<file path="src/rtl/nasti_mmio_bridge_pkg.sv">
// Shared types and constants for the NASTI-to-MMIO register bridge.
//   state_e     : bridge FSM states
//   RESP_*      : AXI response encodings driven on b_resp / r_resp
//   DATA_W      : register data width
//   SIZE_32     : the only supported AxSIZE (4-byte beats)
package nasti_mmio_bridge_pkg;

  localparam int unsigned DATA_W      = 32;
  localparam logic [2:0]  SIZE_32     = 3'd2;
  localparam logic [1:0]  RESP_OKAY   = 2'b00;
  localparam logic [1:0]  RESP_SLVERR = 2'b10;

  typedef enum logic [2:0] {
    StIdle,
    StRdReq,
    StRdWait,
    StRdData,
    StWrData,
    StWrReq,
    StWrWait,
    StWrResp
  } state_e;

endpackage

</file>
<file path="src/rtl/nasti_mmio_bridge.sv">
// NASTI (AXI3-style) slave to simple register-request bridge.
// Converts 32-bit INCR bursts from the Zynq GP master into one register request per beat,
// with a single transaction outstanding.
//
// Ports
//   clk, reset_n            : clock, asynchronous active-low reset
//   ar_* / aw_*             : read / write address channels (slave side)
//   w_*                     : write data channel
//   b_*                     : write response channel
//   r_*                     : read data channel
//   req_*                   : register request (req_addr is a word index)
//   resp_*                  : register response, always accepted
module nasti_mmio_bridge
  import nasti_mmio_bridge_pkg::*;
#(
  parameter int unsigned ADDR_W = 12,
  parameter int unsigned ID_W   = 12
) (
  input  logic              clk,
  input  logic              reset_n,

  input  logic              ar_valid,
  output logic              ar_ready,
  input  logic [31:0]       ar_addr,
  input  logic [ID_W-1:0]   ar_id,
  input  logic [7:0]        ar_len,
  input  logic [2:0]        ar_size,

  input  logic              aw_valid,
  output logic              aw_ready,
  input  logic [31:0]       aw_addr,
  input  logic [ID_W-1:0]   aw_id,
  input  logic [7:0]        aw_len,
  input  logic [2:0]        aw_size,

  input  logic              w_valid,
  output logic              w_ready,
  input  logic [31:0]       w_data,
  input  logic              w_last,

  output logic              b_valid,
  input  logic              b_ready,
  output logic [ID_W-1:0]   b_id,
  output logic [1:0]        b_resp,

  output logic              r_valid,
  input  logic              r_ready,
  output logic [31:0]       r_data,
  output logic [ID_W-1:0]   r_id,
  output logic              r_last,
  output logic [1:0]        r_resp,

  output logic              req_valid,
  input  logic              req_ready,
  output logic              req_wr,
  output logic [ADDR_W-1:0] req_addr,
  output logic [31:0]       req_wdata,

  input  logic              resp_valid,
  input  logic [31:0]       resp_rdata,
  input  logic              resp_err
);

  state_e              state_q, state_d;
  logic                last_wr_q, last_wr_d;   // last grant went to the write channel
  logic                granted_q, granted_d;   // any grant since reset
  logic [ID_W-1:0]     id_q, id_d;
  logic [7:0]          len_q, len_d;
  logic [ADDR_W-1:0]   addr_q, addr_d;
  logic [7:0]          beat_q, beat_d;
  logic                err_q, err_d;           // read: this beat; write: sticky
  logic                size_err_q, size_err_d;
  logic [DATA_W-1:0]   rdata_q, rdata_d;
  logic [DATA_W-1:0]   wdata_q, wdata_d;

  logic ar_grant, aw_grant;
  logic pick_wr, size_bad, final_beat;

  // Address bits outside the word index are ignored.
  logic unused_addr_bits;
  assign unused_addr_bits = ^{ar_addr[31:ADDR_W+2], ar_addr[1:0],
                              aw_addr[31:ADDR_W+2], aw_addr[1:0]};

  assign final_beat = (beat_q == len_q);

  always_comb begin
    state_d    = state_q;
    last_wr_d  = last_wr_q;
    granted_d  = granted_q;
    id_d       = id_q;
    len_d      = len_q;
    addr_d     = addr_q;
    beat_d     = beat_q;
    err_d      = err_q;
    size_err_d = size_err_q;
    rdata_d    = rdata_q;
    wdata_d    = wdata_q;
    ar_grant   = 1'b0;
    aw_grant   = 1'b0;
    pick_wr    = 1'b0;
    size_bad   = 1'b0;

    unique case (state_q)
      StIdle: begin
        // On a tie, alternate; the very first tie after reset goes to read.
        if (ar_valid && aw_valid) pick_wr = granted_q && !last_wr_q;
        else                      pick_wr = aw_valid;
        if (ar_valid || aw_valid) begin
          ar_grant   = !pick_wr;
          aw_grant   = pick_wr;
          size_bad   = pick_wr ? (aw_size != SIZE_32) : (ar_size != SIZE_32);
          last_wr_d  = pick_wr;
          granted_d  = 1'b1;
          id_d       = pick_wr ? aw_id : ar_id;
          len_d      = pick_wr ? aw_len : ar_len;
          addr_d     = pick_wr ? aw_addr[ADDR_W+1:2] : ar_addr[ADDR_W+1:2];
          beat_d     = 8'd0;
          err_d      = size_bad;
          size_err_d = size_bad;
          rdata_d    = '0;
          if (pick_wr)       state_d = StWrData;
          else if (size_bad) state_d = StRdData;
          else               state_d = StRdReq;
        end
      end

      StRdReq: begin
        if (req_ready) state_d = StRdWait;
      end

      StRdWait: begin
        if (resp_valid) begin
          rdata_d = resp_rdata;
          err_d   = resp_err;
          state_d = StRdData;
        end
      end

      StRdData: begin
        if (r_ready) begin
          if (final_beat) begin
            state_d = StIdle;
          end else begin
            beat_d  = beat_q + 8'd1;
            addr_d  = addr_q + ADDR_W'(1);
            // Unsupported size: keep producing zero/SLVERR beats without touching registers.
            state_d = size_err_q ? StRdData : StRdReq;
          end
        end
      end

      StWrData: begin
        if (w_valid) begin
          wdata_d = w_data;
          // aw_len governs the burst; any disagreement from w_last is flagged only.
          if (w_last != final_beat) err_d = 1'b1;
          if (!size_err_q) begin
            state_d = StWrReq;
          end else if (final_beat) begin
            state_d = StWrResp;
          end else begin
            beat_d = beat_q + 8'd1;
            addr_d = addr_q + ADDR_W'(1);
          end
        end
      end

      StWrReq: begin
        if (req_ready) state_d = StWrWait;
      end

      StWrWait: begin
        if (resp_valid) begin
          if (resp_err) err_d = 1'b1;
          if (final_beat) begin
            state_d = StWrResp;
          end else begin
            beat_d  = beat_q + 8'd1;
            addr_d  = addr_q + ADDR_W'(1);
            state_d = StWrData;
          end
        end
      end

      StWrResp: begin
        if (b_ready) state_d = StIdle;
      end

      default: state_d = StIdle;
    endcase
  end

  always_ff @(posedge clk or negedge reset_n) begin
    if (!reset_n) begin
      state_q    <= StIdle;
      last_wr_q  <= 1'b0;
      granted_q  <= 1'b0;
      id_q       <= '0;
      len_q      <= '0;
      addr_q     <= '0;
      beat_q     <= '0;
      err_q      <= 1'b0;
      size_err_q <= 1'b0;
      rdata_q    <= '0;
      wdata_q    <= '0;
    end else begin
      state_q    <= state_d;
      last_wr_q  <= last_wr_d;
      granted_q  <= granted_d;
      id_q       <= id_d;
      len_q      <= len_d;
      addr_q     <= addr_d;
      beat_q     <= beat_d;
      err_q      <= err_d;
      size_err_q <= size_err_d;
      rdata_q    <= rdata_d;
      wdata_q    <= wdata_d;
    end
  end

  // The state register sits in Idle during reset, so the grant decode alone would follow
  // ar_valid/aw_valid; gate it so the readies are low for the whole reset.
  assign ar_ready  = ar_grant & reset_n;
  assign aw_ready  = aw_grant & reset_n;

  assign w_ready   = (state_q == StWrData);
  assign req_valid = (state_q == StRdReq) || (state_q == StWrReq);
  assign req_wr    = (state_q == StWrReq);
  assign req_addr  = addr_q;
  assign req_wdata = wdata_q;

  assign r_valid   = (state_q == StRdData);
  assign r_data    = rdata_q;
  assign r_id      = id_q;
  assign r_last    = r_valid && final_beat;
  assign r_resp    = (r_valid && err_q) ? RESP_SLVERR : RESP_OKAY;

  assign b_valid   = (state_q == StWrResp);
  assign b_id      = id_q;
  assign b_resp    = (b_valid && err_q) ? RESP_SLVERR : RESP_OKAY;

endmodule

</file>
<file path="config.mk">
export PLATFORM = ihp-sg13g2
export DESIGN_NAME = nasti_mmio_bridge
export DESIGN_NICKNAME = d
export VERILOG_FILES = /design/src/rtl/nasti_mmio_bridge_pkg.sv /design/src/rtl/nasti_mmio_bridge.sv
export SDC_FILE = /design/constraint.sdc
export NUM_CORES = 1
export LEC_CHECK = 0
export BUFFER_PORTS_ARGS = -buffer_cell sg13g2_buf_2
export CORE_ASPECT_RATIO = 0.9
export CORE_UTILIZATION = 48
export DETAILED_ROUTE_END_ITERATION = 10
export HOLD_SLACK_MARGIN = 0.05
export PLACE_DENSITY = 0.82
export RECOVER_POWER = 100
export SLEW_MARGIN = 15
export SYNTH_ARGS = -nofsm -noshare
export SYNTH_HDL_FRONTEND = slang
export SYNTH_SLANG_ARGS = --single-unit
</file>
<file path="constraint.sdc">
create_clock -name clk -period 1.96 [get_ports clk]
set_clock_uncertainty 0.2 [all_clocks]
set_input_delay 0.294 -clock clk [delete_from_list [all_inputs] [get_ports clk]]
set_output_delay 0.294 -clock clk [all_outputs]
set_load 0.05 [all_outputs]
</file>
==> flow_metrics.tcl, run 1 <==
set metrics [dict create \
    path_clk_slew_ns 0.03 \
    placedInstanceArea_um2 12590 \
    grt_usage_pct 11.38 \
    wire_per_inst_um 31.12 \
    drtIter0Drc 332 \
    setup_violations 0 \
    cts_tree "built" \
    rsz0062_at_grt "no" \
    viasPerCell 5.932 \
    crit_type "reg -> out" \
    wl_metal3_mm 12.58 \
    post_synth_num_cell_types 32 \
    diodes 0 \
    synthesis.area_um2 10180 \
    yosys_warnings 1 \
    num_tap_cells 0 \
    finalMaxSlewViolations 0 \
    cts_buffers 17 \
    io_pins 297 \
    die_area_um2 32640 \
    clock_path_buffers 2 \
    pre_cts_ws_ns 0.1935 \
    syn_inst 551 \
    route.metal4.wl_mm 1.090 \
    firstDrtPassIters 4 \
    ys_seq_area_share_pct 53.41 \
    fin_crit_sh_pct 93.69 \
    vdd_drop_max_v 0.02956 \
    drv_fanout 1 \
    hp-class "in -> reg" \
    max_stage_delay_ns 0.24 \
    vias 5392 \
    setup_tns_ns 0 \
    max_freq_mhz 544.6 \
    crit_arrival_ns 1.34 \
    grt_max_degree 17 \
    synth_comb_area_leader "multiplexers" \
    metal2_length_mm 14.62 \
    yosys.area_share.simple_pct 13.99 \
    violations "fanout limit" \
    die_x_um 188.5 \
    final_area_um2 14160 \
    rows 36 \
    cts.sinks 111 \
    antenna_found_initial 0 \
    synth_mux_area_share_pct 15.51 \
    routed_wl_mm 28.29 \
    path_cells "xnor2_1, nand4_1, or2_2, nor2_1, buf_2" \
    portBuffers 254 \
    drv_cap 0 \
    grt_pass1_wl_mm 41.95 \
    outcome "finished, violations left" \
    fp.coreArea_um2 20840 \
    gp_congestion 0.5968 \
    synth-seq-cells 111 \
    ff_latch_area_um2 5438 \
    grt_overflow 0 \
    synth-xor-area-share_pct 1.283 \
    n_fill_cell 1001 \
    die_h_um 173.2 \
    cp-end-kind "output pin" \
    worstPathMaxFanout 7 \
    finalHoldViolations 0 \
    final_common_cell "buf_1" \
    max_slew_margin_pct 84.41 \
    p_per_area_nw_per_um2 821.3 \
    cts_root_buf "buf_8" \
    crit_family "simple AND/OR/NAND/NOR gates" \
    worst_pin_slew_ns 0.3908 \
    layout.nets 1095 \
    setup.worst_path.start_class "flip-flop" \
    final_cell_mix "buf_1, buf_2, dfrbpq_1, mux2_1, nand2_1" \
    p_leak_nw 527.1 \
    path_buf_inv 1 \
    postRouteAntennaNets 0 \
    syn_to_final_growth_pct 39.10 \
    setup_ws_ns 0.1238 \
    dp_hpwl_mm 20.25 \
    start_util_pct 48.86 \
    avgSynthCellArea_um2 18.48 \
    worstPathRequired_ns 1.47 \
    htree_levels 4 \
    slowest_stage "dfrbpq_1" \
    multi_input_area_um2 4106 \
    drc 0 \
    cts_setup_buffers 0 \
    clkLatencyLatePin_ns 0.29 \
    post-route-min-period_ns 1.836 \
    synth_compound_area_share_pct 9.532 \
    grt_pass1_vias 5425 \
    drive_gt1_share_pct 19.14 \
]
-- worst register-to-register path, delay by kind of cell (launching register included) --
family / cells / stage delay [ns]
simple gates: 2 / 0.40
compound gates: 4 / 0.39
flops: 1 / 0.24
buf+inv: 3 / 0.45
-- sequential cells by signal (all words and copies together) (netlist names) --
| signal | cells |
|---|---|
| size_err_q | 1 |
| len_q | 8 |
| r_data | 32 |
| granted_q | 1 |
| beat_q | 8 |
| state_q | 3 |
| b_id | 12 |
| req_addr | 12 |
| req_wdata | 32 |
| err_q | 1 |
| last_wr_q | 1 |
-- metal layers --
metal	share of wire (%)	GRT usage [%]	vias to the layer above
Metal1	-	-	2681
Metal2	52	28.62	2535
Metal3	44	17.69	174
Metal4	3.9	0.4765	2
Metal5	0.0071	0	-
-- metrics by stage --
step                      hold WS [ns]  instances  power [mW]  util [%]
after floorplan                0.06323        552       8.467         -
after global placement         0.07205        827       9.686     60.42
after detailed placement       0.07696        827       9.840     60.42
after CTS                      0.06020        909       11.80     69.06
after global routing           0.05451        909       12.13     67.96
final                          0.07554        909       11.63     67.96
-- what timing repair did --
action / in CTS / in global routing
resized for setup: 0 / 1
hold buffers: 64 / 0
setup endpoints to repair: 0 / 1
hold endpoints to repair: 64 / 0
-- synth_stat cells (all sizes together) --
cell / n / area share (%)
mux2: 87 / 16
a22oi: 7 / 0.75
nand3b: 3 / 0.37
buf: 54 / 5.2
nand4: 8 / 0.86
or2: 1 / 0.089
a21oi: 24 / 2.2
inv: 19 / 1.0
a221oi: 2 / 0.29
nor2b: 6 / 0.57
xnor2: 9 / 1.3
or4: 1 / 0.14
tielo: 1 / 0.071
o21ai: 61 / 5.4
nand3: 11 / 0.98
nor4: 1 / 0.11
a21o: 7 / 0.87
and2: 13 / 1.2
dfrbpq: 111 / 53
nor2: 18 / 1.3
and3: 3 / 0.37
and4: 3 / 0.43
nand2: 81 / 5.8
nor3: 11 / 1.1
nand2b: 9 / 0.80
-- layout make-up --
class,count,share of cell area [%]
clock buffer,17,5.291
clock inverter,1,0.03844
inverter,19,0.7303
multi-input combinational,366,28.99
sequential,111,38.40
tie,2,0.1025
timing repair buffer,393,26.44
-- worst paths after layout --
path	start	slack, ns	depth (start not counted)	end
min reg2reg	r_data[4]	0.08	2	r_data[4]
max in group asynchronous	reset_n	0.58	4	req_wdata[28]
min in group asynchronous	reset_n	0.17	1	size_err_q
max	beat_q[0]	0.12	5	r_last
min	aw_len[1]	0.08	3	len_q[1]
max reg2reg	state_q[1]	0.16	9	req_addr[9]
-- power breakdown --
group,switching (mW),internal (mW)
Sequential,0.455,4.50
Combinational,3.31,1.50
Clock,0.646,1.22
Total,4.41,7.22
-- logic make-up after synthesis --
| group | count (synthesis) |
|---|---|
| buffers and inverters | 73 |
| and+or+nand+nor | 169 |
| other | 1 |
| xor gates and xnor gates | 9 |
| muxes | 87 |
| DFF | 111 |
| AOI/OAI and AO/OA | 101 |
Power figures use the tool's default switching activity.
==> run 2: changes to the inputs <==
--- a/config.mk
+++ b/config.mk
@@ -11,7 +11,7 @@
 export DETAILED_ROUTE_END_ITERATION = 10
 export HOLD_SLACK_MARGIN = 0.05
 export PLACE_DENSITY = 0.82
-export RECOVER_POWER = 100
+export RECOVER_POWER = 25
 export SLEW_MARGIN = 15
 export SYNTH_ARGS = -nofsm -noshare
 export SYNTH_HDL_FRONTEND = slang
==> run 2 against run 1 <==
Net effect: the run still ends with fanout limit unresolved; worst hold slack barely moved; clock power about the same; first-iteration DRC count down 15%; wire length is 0.70% higher; cell count is the same; largest cell class unchanged.
==> flow_metrics.tcl, run 2 (synthesized netlist as in run 1, its figures left out) <==
set metrics [dict create \
    drv_cap 0 \
    hold_slack_ns 0.07510 \
    worst_pin_slew_ns 0.3921 \
    reg2reg_depth 9 \
    viasPerCell 5.968 \
    rr_endpoint "req_addr[3]" \
    p_per_area_nw_per_um2 827.6 \
    fp.coreArea_um2 20840 \
    finalHoldViolations 0 \
    max_slew_margin_pct 84.36 \
    hp-class "in -> reg" \
    wire_per_inst_um 31.34 \
    gp_congestion 0.5968 \
    outcome "finished, violations left" \
    slowest_stage "dfrbpq_1" \
    rsz0062_at_grt "no" \
    crit_type "reg -> out" \
    grt_max_degree 17 \
    rows 36 \
    grt_overflow 0 \
    holdPathEnd "len_q[1]" \
    cts_buffers 17 \
    grt_pass1_vias 5425 \
    crit_family "simple AND/OR/NAND/NOR gates" \
    pre_cts_ws_ns 0.1935 \
    diodes 0 \
    crit_arrival_ns 1.34 \
    final_core_util_pct 69.02 \
    cp-end-kind "output pin" \
    portBuffers 254 \
    vias 5425 \
    cts.sinks 111 \
    setup_violations 0 \
    path_buf_inv 1 \
    r2r_start "state_q[1]" \
    cts_root_buf "buf_8" \
    firstDrtPassIters 4 \
    grt_usage_pct 11.38 \
    p_leak_nw 531.1 \
    io_pins 297 \
    setup.worst_path.start_class "flip-flop" \
    vdd_drop_max_v 0.02955 \
    drc 0 \
    drtIter0Drc 283 \
    final_common_cell "buf_2" \
    fin_crit_sh_pct 93.53 \
    drive_gt1_share_pct 31.57 \
    cts_setup_buffers 0 \
    path_cells "xnor2_1, nand4_1, or2_2, nor2_1, buf_2" \
    max_stage_delay_ns 0.24 \
    cts_tree "built" \
    final_cell_mix "buf_2, dfrbpq_1, mux2_1, nand2_1, dlygate4sd3_1" \
    n_fill_cell 934 \
    num_tap_cells 0 \
    htree_levels 4 \
    die_h_um 173.2 \
    worstPathRequired_ns 1.47 \
    finalMaxSlewViolations 0 \
    drv_fanout 1 \
    postRouteAntennaNets 0 \
    worstHoldStart "aw_len[1]" \
    die_area_um2 32640 \
    timing.reg2reg.setup_slack_ns 0.19 \
    worstHoldPathCells 3 \
    violations "fanout limit" \
    syn_to_final_growth_pct 41.26 \
    setup_tns_ns 0 \
    clock_path_buffers 2 \
    dp_hpwl_mm 20.25 \
    power_mw 11.90 \
    setup_ws_ns 0.1269 \
    clkLatencyLatePin_ns 0.30 \
    post-route-min-period_ns 1.833 \
    start_util_pct 48.86 \
    die_x_um 188.5 \
    worstPathMaxFanout 7 \
    antenna_found_initial 0 \
    layout.nets 1095 \
    grt_pass1_wl_mm 41.95 \
    routed_wl_mm 28.49 \
    path_clk_slew_ns 0.03 \
    max_freq_mhz 545.5 \
]
==> run 2: cell types whose count changed in the layout (fill, tap and decap cells not counted) <==
cell / previous run / this run
buf_8: 3 / 4
buf_2: 150 / 262
buf_1: 176 / 63
==> run 2: power by group <==
part | internal [mW] | switching (mW)
clock network | 1.22 | 0.647
registers | 4.50 | 0.472
logic | 1.75 | 3.31
==> run 2: worst max-delay path by stage <==
| stage | to | slack (ns) | cells after the start | from |
|---|---|---|---|---|
| 6_report | r_last | 0.13 | 5 | beat_q[0] |
| 4_1_cts | r_last | 0.08 | 5 | beat_q[0] |
| 3_5_place_dp | req_addr[1] | 0.19 | 7 | state_q[2] |
| 2_1_floorplan | req_wdata[10] | 0.20 | 8 | state_q[0] |
| 5_1_grt | r_last | 0.01 | 5 | beat_q[5] |
| 3_3_place_gp | b_id[7] | 0.25 | 6 | state_q[2] |
==> run 2: final cells by class <==
class,instances,area (um2),area share (%)
repair buffers,393,3964,27.57
clock buffers,17,749.3,5.211
tie cells,2,14.52,0.1009
clock inverters,1,5.443,0.03785
multi-input cells,366,4106,28.55
inverters,19,103.4,0.7192
flip-flops and latches,111,5438,37.81
==> run 2: tightest hold or removal path: cells and delay by family <==
| family | cells | cell delay [ns] |
|---|---|---|
| multiplexers | 2 | 0.16 |
| buffers and inverters | 1 | 0.05 |
==> run 2: metrics by stage <==
stage	instance area (um2)	cells
after floorplan	10190	552
after global placement	12590	827
after detailed placement	12590	827
after CTS	14390	909
after global routing	14380	909
final	14380	909
==> run 2: repair_timing <==
action,CTS,global route
endpoints found under the setup margin,0,1
hold buffers,64,0
gates resized for setup,0,1
hold endpoints to repair,64,0
==> run 2: per-layer routing <==
layer	routed length [um]	track usage, %	vias to the layer above	share of wire, %
Metal4	1172	0.4765	6	4.1
Metal5	31	0	-	0.11
Metal1	-	-	2679	-
Metal2	14720	28.62	2540	52
Metal3	12560	17.69	200	44
==> run 3: changes to the inputs <==
--- a/config.mk
+++ b/config.mk
@@ -7,10 +7,10 @@
 export LEC_CHECK = 0
 export BUFFER_PORTS_ARGS = -buffer_cell sg13g2_buf_2
 export CORE_ASPECT_RATIO = 0.9
-export CORE_UTILIZATION = 48
+export CORE_UTILIZATION = 44
 export DETAILED_ROUTE_END_ITERATION = 10
 export HOLD_SLACK_MARGIN = 0.05
-export PLACE_DENSITY = 0.82
+export PLACE_DENSITY = 0.79
 export RECOVER_POWER = 25
 export SLEW_MARGIN = 15
 export SYNTH_ARGS = -nofsm -noshare
==> constraint.sdc (replaced) <==
create_clock -name clk -period 1.47 [get_ports clk]
set_clock_uncertainty 0.2 [all_clocks]
set_input_delay 0.2205 -clock clk [delete_from_list [all_inputs] [get_ports clk]]
set_output_delay 0.2205 -clock clk [all_outputs]
set_load 0.005 [all_outputs]
==> run 3 against run 2 <==
Net effect: the flow finishes with violations (fanout limit, setup timing); non-clock buffer count grew 124; critical path depth increased by 1; wire length up 12%; register-to-register slack got worse by 0.32 ns; cell count grew 14%; global-route usage rose by 0.46 points; critical endpoint unchanged; largest cell class is now non-clock buffers; highest routed layer is now Metal4.
==> flow_metrics.tcl, run 3 (synthesized netlist as in run 1, its figures left out) <==
set metrics [dict create \
    outcome "finished, violations left" \
    violations "fanout limit, setup timing" \
    die_h_um 179.3 \
    clkLatencyLatePin_ns 0.30 \
    setup_violations 23 \
    drv_cap 0 \
    routed_wl_mm 31.85 \
    fin_crit_sh_pct 109.1 \
    htree_levels 4 \
    p_int_mw 10.95 \
    p_per_area_nw_per_um2 921.9 \
    wire_per_inst_um 30.83 \
    portBuffers 254 \
    antenna_found_initial 0 \
    clock_path_buffers 2 \
    worstPathMaxFanout 2 \
    drc 0 \
    grt_overflow 0 \
    crit_family "simple AND/OR/NAND/NOR gates" \
    path_buf_inv 2 \
    place_inst 868 \
    crit_type "reg -> out" \
    stdcell_count 1033 \
    final_area_um2 16340 \
    drtIter0Drc 339 \
    grt_max_degree 17 \
    max_slew_margin_pct 90.06 \
    combPwrFrac_pct 39.5 \
    dp_hpwl_mm 20.48 \
    grt_pass1_wl_mm 46.32 \
    num_tap_cells 0 \
    grt_usage_pct 11.84 \
    metal2_length_mm 17.17 \
    final_common_cell "buf_2" \
    setup.worst_path.start_class "flip-flop" \
    gp_congestion 0.5967 \
    io_pins 297 \
    setup_ws_ns -0.1336 \
    vdd_drop_max_v 0.01787 \
    wl_metal3_mm 13.38 \
    cp-end-kind "output pin" \
    p_leak_nw 546.2 \
    diodes 0 \
    grt_pass1_vias 5992 \
    timing.reg2reg.setup_slack_ns -0.13 \
    rows 37 \
    path_cells "xnor2_1, nand4_1, buf_1, or2_1, nor2_2, buf_2" \
    postRouteAntennaNets 0 \
    path_clk_slew_ns 0.03 \
    worstPathRequired_ns 1.05 \
    hp-class "in -> reg" \
    cts_tree "built" \
    worst_pin_slew_ns 0.2492 \
    crit_arrival_ns 1.18 \
    drive_gt1_share_pct 30.98 \
    firstDrtPassIters 5 \
    die_x_um 195.3 \
    final_cell_mix "buf_2, buf_1, dlygate4sd3_1, dfrbpq_1, mux2_1" \
    power_mw 15.06 \
    drv_fanout 1 \
    max_stage_delay_ns 0.20 \
    route.metal4.wl_mm 1.299 \
    die_area_um2 35030 \
    rsz0062_at_grt "yes" \
    fp.coreArea_um2 22360 \
    finalMaxSlewViolations 0 \
    syn_to_final_growth_pct 60.47 \
    final_core_util_pct 73.08 \
    swShare_pct 27.30 \
    placedInstanceArea_um2 13110 \
    cts_buffers 17 \
    p_clk_share_pct 16.5 \
    start_util_pct 45.54 \
    post-route-min-period_ns 1.604 \
    power_switching_mw 4.112 \
    vias 5841 \
    finalHoldViolations 0 \
    cts_root_buf "buf_8" \
    slowest_stage "dfrbpq_2" \
    layout.nets 1219 \
    setup_tns_ns -1.075 \
    viasPerCell 5.654 \
    cts.sinks 111 \
    max_freq_mhz 623.6 \
    p_seq_share_pct 44.0 \
]
run 3: power by group through the flow:
stage / combinational, mW / clock [mW] / sequential (mW)
after floorplan: 2.63 / 0 / 6.47
after global placement: 4.68 / 0 / 6.52
after detailed placement: 4.80 / 0 / 6.57
after CTS: 5.59 / 2.50 / 6.57
after global routing: 6.39 / 2.62 / 6.74
final: 5.94 / 2.49 / 6.63
run 3: cell type report:
type	count	area (um2)
inverters	19	105.2
repair buffers	517	5753
tie cells	2	14.52
fillers	951	6018
clock inverters	1	5.443
clock buffers	17	749.3
flip-flops and latches	111	5469
multi-input cells	366	4240
run 3: repair_timing:
| action | 4_1_cts | 5_1_grt |
|---|---|---|
| hold buffers | 113 | 0 |
| resized for setup | 41 | 49 |
| hold endpoints to repair | 91 | 0 |
| setup buffers | 25 | 16 |
| setup endpoints to repair | 37 | 85 |
| pin swaps | 22 | 17 |
run 3: path summary, 6_finish.rpt:
path,from,to,cells after the start
worst max register to register,state_q[1],beat_q[6],9
max in group asynchronous,reset_n,r_data[26],5
min in group asynchronous,reset_n,req_addr[2],2
worst max-delay path,beat_q[3],r_last,6
worst min-delay path,aw_addr[6],req_addr[4],4
worst min register to register,r_data[31],r_data[31],2
run 3: worst min-delay path, cell delays in order:
cell and delay (ns):
buf_2 0.05, mux2_1 0.09, o21ai_1 0.06, a22oi_1 0.07
run 3: layer usage:
layer   global-route usage (%)  up-vias  part of all wire [%]
Metal5                       0        -                     0
Metal1                       -     2929                     -
Metal3                   17.53      204                    42
Metal4                  0.6681        0                   4.1
Metal2                   31.02     2708                    54
run 3: per-stage QoR:
step | hold slack, ns | setup slack, ns
2_1_floorplan | 0.06323 | 0.01266
3_3_place_gp | 0.07039 | -0.06129
3_5_place_dp | 0.07525 | -0.1679
4_1_cts | 0.05114 | -0.1431
5_1_grt | 0.07818 | -0.2834
6_report | 0.06492 | -0.1336
